`src/rtl/ucsbece154b_icache.sv`:
```
// Direct-mapped, read-only instruction cache with a four-state line-fill FSM.
// A hit returns the word combinationally in the same cycle. A miss latches the
// request, issues a line-aligned burst read, and captures words as the memory
// presents them. Ready_o stays low until the UPDATE cycle returns the word.
module ucsbece154b_icache #(
    parameter int NUM_SETS       = 8,
    parameter int WORDS_PER_LINE = 4,
    parameter int ADDR_WIDTH     = 32
) (
    input  logic                  clk,
    input  logic                  reset,
    input  logic                  ReadEnable_i,
    input  logic [ADDR_WIDTH-1:0] ReadAddress_i,
    output logic [31:0]           Instruction_o,
    output logic                  Ready_o,
    output logic                  MemReadRequest_o,
    output logic [ADDR_WIDTH-1:0] MemReadAddress_o,
    input  logic                  MemDataReady_i,
    input  logic [31:0]           MemDataIn_i
);

    localparam int OFFSET_W = $clog2(WORDS_PER_LINE);
    localparam int INDEX_W  = $clog2(NUM_SETS);
    localparam int TAG_W    = ADDR_WIDTH - INDEX_W - OFFSET_W - 2;

    typedef enum logic [1:0] {
        IDLE   = 2'd0,
        REQ    = 2'd1,
        FILL   = 2'd2,
        UPDATE = 2'd3
    } state_t;

    state_t state_q, state_d;

    // Address fields of the incoming fetch; the byte-offset bits are ignored.
    logic [OFFSET_W-1:0] addr_offset;
    logic [INDEX_W-1:0]  addr_index;
    logic [TAG_W-1:0]    addr_tag;
    wire                 unused_byte_bits = &{1'b0, ReadAddress_i[1:0]};

    assign addr_offset = ReadAddress_i[OFFSET_W+1:2];
    assign addr_index  = ReadAddress_i[INDEX_W+OFFSET_W+1:OFFSET_W+2];
    assign addr_tag    = ReadAddress_i[ADDR_WIDTH-1:INDEX_W+OFFSET_W+2];

    // Storage: valid bits are reset; tags and data are not.
    logic [NUM_SETS-1:0] valid_q;
    logic [TAG_W-1:0]    tag_q  [NUM_SETS];
    logic [31:0]         data_q [NUM_SETS][WORDS_PER_LINE];

    // Miss context, held from the miss cycle until the line is installed.
    logic [OFFSET_W-1:0] lat_offset_q;
    logic [INDEX_W-1:0]  lat_index_q;
    logic [TAG_W-1:0]    lat_tag_q;
    logic [OFFSET_W-1:0] count_q, count_d;

    logic                  hit;
    logic                  latch_en;
    logic                  mem_we;
    logic                  set_valid;
    logic                  ready;
    logic                  req;
    logic [31:0]           instr;
    logic [ADDR_WIDTH-1:0] line_addr;

    assign hit       = valid_q[addr_index] && (tag_q[addr_index] == addr_tag);
    assign line_addr = {lat_tag_q, lat_index_q, {(OFFSET_W+2){1'b0}}};

    // Next-state and output decode; every signal gets its default first.
    always_comb begin
        state_d   = state_q;
        count_d   = count_q;
        latch_en  = 1'b0;
        mem_we    = 1'b0;
        set_valid = 1'b0;
        ready     = 1'b1;
        req       = 1'b0;
        instr     = 32'h0;
        unique case (state_q)
            IDLE: begin
                if (ReadEnable_i) begin
                    if (hit) begin
                        instr = data_q[addr_index][addr_offset];
                    end else begin
                        ready    = 1'b0;
                        latch_en = 1'b1;
                        count_d  = '0;
                        state_d  = REQ;
                    end
                end
            end
            REQ: begin
                ready = 1'b0;
                req   = 1'b1;
                if (MemDataReady_i) begin
                    mem_we  = 1'b1;
                    count_d = count_q + OFFSET_W'(1);
                    state_d = FILL;
                end
            end
            FILL: begin
                ready = 1'b0;
                req   = 1'b1;
                if (MemDataReady_i) begin
                    mem_we = 1'b1;
                    if (&count_q) begin
                        count_d = '0;
                        state_d = UPDATE;
                    end else begin
                        count_d = count_q + OFFSET_W'(1);
                    end
                end
            end
            UPDATE: begin
                set_valid = 1'b1;
                instr     = data_q[lat_index_q][lat_offset_q];
                state_d   = IDLE;
            end
            default: state_d = IDLE;
        endcase
    end

    assign Ready_o          = ready;
    assign Instruction_o    = instr;
    assign MemReadRequest_o = req;
    assign MemReadAddress_o = req ? line_addr : '0;

    // State register; reset abandons any fill in progress.
    always_ff @(posedge clk) begin
        if (reset) state_q <= IDLE;
        else       state_q <= state_d;
    end

    // Burst word counter and latched miss context.
    always_ff @(posedge clk) begin
        if (reset) begin
            count_q      <= '0;
            lat_offset_q <= '0;
            lat_index_q  <= '0;
            lat_tag_q    <= '0;
        end else begin
            count_q <= count_d;
            if (latch_en) begin
                lat_offset_q <= addr_offset;
                lat_index_q  <= addr_index;
                lat_tag_q    <= addr_tag;
            end
        end
    end

    // Valid bits: cleared on reset, set only in the UPDATE cycle.
    always_ff @(posedge clk) begin
        if (reset)          valid_q <= '0;
        else if (set_valid) valid_q[lat_index_q] <= 1'b1;
    end

    // Data and tag arrays: burst words land at the counter, tag on install.
    always_ff @(posedge clk) begin
        if (mem_we && !reset)    data_q[lat_index_q][count_q] <= MemDataIn_i;
        if (set_valid && !reset) tag_q[lat_index_q] <= lat_tag_q;
    end

endmodule

```
`config.mk`:
```
export PLATFORM = asap7
export DESIGN_NAME = ucsbece154b_icache
export DESIGN_NICKNAME = d
export VERILOG_FILES = /design/src/rtl/ucsbece154b_icache.sv
export SDC_FILE = /design/constraint.sdc
export NUM_CORES = 2
export LEC_CHECK = 0
export BUFFER_PORTS_ARGS = -buffer_cell BUFx2_ASAP7_75t_R
export CAP_MARGIN = 25
export CORE_MARGIN = 1.5
export CORE_UTILIZATION = 65
export CORNER = TC
export CTS_BUF_LIST = BUFx8_ASAP7_75t_R
export DETAILED_ROUTE_END_ITERATION = 10
export PLACE_DENSITY = 0.84
export SYNTH_ARGS = -nofsm -noshare
export SYNTH_HDL_FRONTEND = slang
export SYNTH_SLANG_ARGS = --single-unit
```
`constraint.sdc`:
```
# times in ps, capacitances in fF
create_clock -name clk -period 1170 [get_ports clk]
set_input_delay 351 -clock clk [delete_from_list [all_inputs] [get_ports clk]]
set_output_delay 351 -clock clk [all_outputs]
set_load 2 [all_outputs]
```
* Yosys cells after proc, flatten, opt, wreduce, memory -nomap -nowiden
Memory sizes are Yosys's and may differ from the RTL's. A register that Yosys moved wholly into a read port is not among the register bits.
Index checks and enable logic that the tools add are counted.
** Cells by class
- Muxes and demuxes :: 44
- Bitwise gates (word level) :: 4
- Div/mod/pow operators :: 0
- Equal/unequal tests :: 9
- Multipliers :: 0
- Reduce and logical (&&, ||, !) cells :: 12
- $lt $le $gt $ge :: 7
- Shift-type cells :: 0
- Add/subtract/negate cells :: 1
** Operators by type and width (count)
- 32-bit 2-to-1 mux :: 8
- 32-bit binary-select mux with 2-bit select :: 2
- 128-bit 2-to-1 mux :: 1
- 32-bit demux with 2-bit select :: 1
- 32-bit case mux with 2 select lines :: 1
- 25-bit == test :: 1
- 2-bit 2-to-1 mux :: 10
- 1-bit 2-to-1 mux :: 14
- 2-bit != test, second input constant :: 5
- 5-bit AND reduction :: 2
- 3-bit >= comparator, second input constant :: 3
- 2-bit NOT with 3-bit output :: 3
- 3-bit by 4-bit less-than comparator with 1-bit output, second input constant :: 2
- 8-bit OR :: 1
- 2-bit case mux with 4 select lines :: 1
- 3-bit 2-to-1 mux :: 2
- 2-bit case mux with 3 select lines :: 1
- 1-bit logical AND :: 5
- 2-bit == test, second input constant :: 2
- 1-bit binary-select mux with 3-bit select :: 1
- 1-bit demux with 3-bit select :: 1
- 3-bit by 1-bit >= comparator with 1-bit output, second input constant :: 1
- 3-bit by 1-bit less-than comparator with 1-bit output, second input constant :: 1
- 3-bit nonzero test :: 1
- other kinds (7) :: 7
** Storage, ports and cells
- Bits of input ports :: 68
- Output and inout port bits :: 66
- RAM bits :: 1224
- Memory bits (read-only) :: 0
- Bits in registers :: 42
- Latch bits :: 0
- Memories :: 2
** Memories
- data_q :: words 8, bits a word 128, rd ports 2, clocked after Yosys merged registers in 1, write ports 1, line 48 : logic [31:0] data_q [NUM_SETS][WORDS_PER_LINE];
- tag_q :: words 8, bits a word 25, rd ports 1, clocked after Yosys merged registers in 0, write ports 1, line 47 : logic [TAG_W-1:0] tag_q [NUM_SETS];

* Logic depth before layout (Yosys ltp)
- Word-level depth :: 8
- Gate-level depth with buffers :: 14
- Depth with buffers taken out :: 9

* Worst setup path after synthesis
No wires, ideal clock.
- Path kind :: input to output
- Start :: in ReadAddress_i[5]
- End :: out Instruction_o[0]
- Setup slack :: 99.3 ps
- Stages :: 13
- Arrival :: 719.7 ps
- Cell sequence :: BUFx6f -> BUFx6f -> NAND2x1 -> OA211x2 -> OR3x1 -> AO33x2 -> AO221x1 -> OR4x1 -> OR5x1 -> BUFx6f -> NOR2x2 -> BUFx2 -> AO21x1
** Between the ends
- Word-level cells in the longest chain between the ends :: 7
- Elaborated cells on any way between the ends :: 12
- Classes of those cells :: eq/ne: 1; mux: 8; reduce/logical: 1; memory: 2
** Ends and longest elaborated chain
- start: declaration :: line 13 : input logic [ADDR_WIDTH-1:0] ReadAddress_i,
- memory 8 x 128 bit
- 32-bit binary-select mux with 2-bit select :: line 82 : instr = data_q[addr_index][addr_offset];
- 32-bit 2-to-1 mux (not written as such) (2 in a row) :: line 82
- 32-bit 2-to-1 mux * :: line 81 : if (hit) begin
- 32-bit 2-to-1 mux * :: line 80 : if (ReadEnable_i) begin
- 32-bit case mux with 2 select lines * :: line 78 : unique case (state_q)
- end: declaration :: line 14 : output logic [31:0] Instruction_o,
Mark *: on every way between the ends. The rest lies on a longest branch, timed or not. The select of a mux whose other input is x is not followed.

* Worst setup path after layout
- Start :: in ReadAddress_i[4]
- End :: out Instruction_o[0]
Same word-level chain as after synthesis.

==> metrics.md <==
| Metric | Value |
|---|---|
| Status | finished, violations left |
| Failing checks | slew limit, setup timing |
| Synth async-reset ratio | 0% |
| Largest stage delay on the critical path | about 120 ps |
| Detailed Route Iter0 Violations | just over 2,000 |
| Syn avg cell area | around 0.12 sq um |
| # diodes | 0 |
| Hold_ws | between 50 and 60 ps |
| Hold_buf cts | 0 |
| GRT overflow | 0 |
| Post-synth cell types | 36 |
| Leakage | about 990 nW |
| Register area share after synthesis | a little over a third |
| Drt total wl | approximately 26 mm |
| Root buffer cell | BUFx8 |
| Clock Latency Late Sink | between 100 and 150 ps |
| Final hold vios | 0 |
| Cell area power density | about 3200 mW/mm^2 |
| FF-to-FF End | data_q[7][67] |
| Worst Max-Slew Pin Slew | 425 ps |
| CP Cell Sequence | BUFx8, INVx8, BUFx6f, BUFx10, OA211x2, OR3x1, AO21x1, OA211x2, AO21x1, AO21x1, BUFx2 |
| # H-tree levels | 4 |
| Fill cell count | 7,816 |
| Number of I/O pins | 134 |
| Worst Path Required | between 800 and 900 ps |
| NumNets Final | 8,488 |
| Worst min path class | reg2reg |
| Crit share post-route | 106% |
| CTS tree | built |
| Worst setup startpoint | ReadAddress_i[4] |
| Vias/cell | 8.74 |
| CP endpoint | Instruction_o[0] |
| Largest net degree at the start of global routing | between 300 and 400 |
| Reg2reg path depth | 9 |
| Die width | 42.8 microns |
| Max cap viols | 0 |
| Antenna Violating Nets Remaining | 0 |
| Dominant synthesized flop cell | DFFHQNx1 |
| Die height | roughly 43 microns |
| Die area | approximately 0.0018 sq mm |
| Vias in the first global route | roughly 68,000 |
| Fin crit period | 1239 ps |
| Crit end category | primary output |
| Area delta synth->final | 1.88% |
| Cell taking the most area after synthesis | DFFHQNx1 |
| Worst rel slew slack | -32.9% |
| CP most frequent cell | AO21x1 |
| First-pass GRT wire length | around 38 mm |
| Pre-antenna DRT Iters | 4 |
| Final Wtd Congestion | between 0.5 and 0.6 |
| Share of cells above drive strength 1 | between 20% and 30% |
| Slew Limit Fails | about 350 |
| DR WL/cell | just under 3 microns |
| Crit-path max FO | 142 |
| Starting density of the core | approximately two thirds |
| Flop2flop setup slack | about 520 ps |
| FF-to-FF Start | state_q[1] |
| GRT Util Overall | between 10% and 20% |
| Fmax | between 800 and 900 MHz |
| Longest Clk Path Bufs | 3 |
| Synth warn | 1 |
| Slowest cell on crit path | OA211x2 |
| Detailed placement HPWL | between 10 and 15 mm |
| Port Buffers | around 130 |
| VDD IR max | roughly 1700 uV |
| Mapped Cells | ~9,000 |
| DRC viols | 0 |
| Post-synth top area share | between 30 and 40% |
| Routed vias | 77,778 |
| Reg clk slew, reported paths | around 15 ps |
| Crit Path Class | in2out |
| Core area | between 0.0015 and 0.002 sq mm |
| Yosys reg bits | between 1,000 and 1,500 |
| Syn Std Cell Area | between 0.001 and 0.0015 sq mm |
| Crit path launch type | primary input |
| Synth top area cells | DFFHQNx1 (36%), AO21x1 (16%), OA211x2 (10%) |
| Rows | between 100 and 150 |
| Final WS setup | -69.5 ps |
| Final Skew | between 9 and 10 ps |
| Clock Sink Count | 1,269 |
| Final setup fails | 16 |
| Unrepaired setup endpoints after global routing | yes |
| Multi-input gate area | 567 sq um |
| Cts bufs inserted | around 150 |
| Sequential cell area | between 300 and 400 sq um |
| Final core occ | between 60% and 70% |
| Crit path DAT | approximately 900 ps |
## stage by stage
stage / std cells / total power, mW / worst slack [ps] / area [sq um] / setup TNS, ps
2_1_floorplan: 8828 / 2.30 / 99.3 / 1030 / 0
3_3_place_gp: 8619 / 2.36 / -7.77 / 1000 / -50.4
3_5_place_dp: 8619 / 2.37 / -7.92 / 1000 / -38.6
4_1_cts: 8885 / 3.37 / 0.863 / 1040 / 0
5_1_grt: 8899 / 3.46 / -16.9 / 1050 / -37.4
6_report: 8899 / 3.39 / -69.5 / 1050 / -298
## synthesized netlist by cell type, types with 2 or more instances
master	number
OR4x1	10
AO33x2	10
XOR2x2	12
INVx1	620
XNOR2x2	2
BUFx2	838
AND3x1	155
NAND2x1	871
AND2x2	367
OA211x2	877
OR3x1	376
OR2x2	101
BUFx3	10
AOI21x1	48
AO21x1	1838
OR5x1	5
OAI21x1	56
OA21x2	254
DFFHQNx1	1269
AO221x1	11
BUFx6f	7
NOR2x1	1074
## layer usage
metal / share of wire (%) / wire length, microns / up-vias / GRT usage [%]
M7: 0 / 0 / - / 0
M6: 0.042 / 11 / 2 / 0
M5: 3.2 / 840 / 10 / 3.56
M4: 17 / 4470 / 716 / 4.41
M3: 49 / 12700 / 6741 / 34.1
M2: 31 / 8040 / 41412 / 37.2
M1: - / - / 28897 / -
## cell type report
| class | instances | share of cell area, % |
|---|---|---|
| inverters | 622 | 2.64 |
| flip-flops and latches | 1269 | 35.4 |
| multi-input cells | 6076 | 54.2 |
| repair buffers | 296 | 3.03 |
| clock inverters | 82 | 0.687 |
| clock buffers | 184 | 3.07 |
| tie cells | 4 | 0.0167 |
| well taps | 366 | 1.02 |
## worst min path at each step
stage / to / slack, ps / startpoint / depth (start not counted)
floorplan: valid_q[5] / 51 / valid_q[5] / 1
global placement: valid_q[4] / 52 / valid_q[4] / 1
detailed placement: valid_q[5] / 52 / valid_q[5] / 1
CTS: valid_q[5] / 52 / valid_q[5] / 1
global route: valid_q[5] / 54 / valid_q[5] / 1
finish: valid_q[5] / 52 / valid_q[5] / 1
## kinds of logic (layout without fill, tap and decap cells)
kind of cell | Yosys count | count (layout) | share of synthesized area (%)
AOI/OAI and AO/OA | 3100 | 3100 | 29.7
DFF | 1269 | 1269 | 36.0
other | 1 | 4 | 0.00426
and+or+nand+nor | 2962 | 2962 | 25.3
buffers and inverters | 1479 | 1184 | 8.82
xor gates and xnor gates | 14 | 14 | 0.218
## cell usage in the layout (no fill, tap or decap), types with 48 or more instances in the layout
master | synthesis | routed
AO21x1 | 1838 | 1829
DFFHQNx1 | 1269 | 1264
NOR2x1 | 1074 | 1073
OA211x2 | 877 | 877
NAND2x1 | 871 | 871
INVx1 | 620 | 662
OR3x1 | 376 | 376
AND2x2 | 367 | 366
OA21x2 | 254 | 254
BUFx8 | 0 | 189
AND3x1 | 155 | 155
BUFx2 | 838 | 117
OR2x2 | 101 | 101
BUFx3 | 10 | 93
BUFx6f | 7 | 62
OAI21x1 | 56 | 56
AOI21x1 | 48 | 48
## power breakdown
group	switching, mW	internal (mW)	leakage [nW]
combinational	0.330	0.417	663
clock	0.487	0.551	48.9
sequential	0.117	1.49	275
## flip-flops by register name (all words and copies together), names as in the netlist, named ones only
| register | cells |
|---|---|
| lat_index_q | 3 |
| count_q | 2 |
| data_q | 1024 |
| lat_tag_q | 25 |
| valid_q | 8 |
| lat_offset_q | 2 |
| state_q | 2 |
| tag_q | 200 |
## worst max-delay path, delay by kind of cell
family / cells / cell delay (ps)
simple gates: 1 / 32
compound gates: 5 / 230
buf+inv: 5 / 139
## what timing repair did
| action | CTS | global route |
|---|---|---|
| cloned | 0 | 5 |
| pin swaps | 1 | 7 |
| setup buffers | 0 | 5 |
| setup endpoints to repair | 14 | 33 |
| resized for setup | 3 | 41 |
No activity file was read; power rests on OpenSTA's default activity.
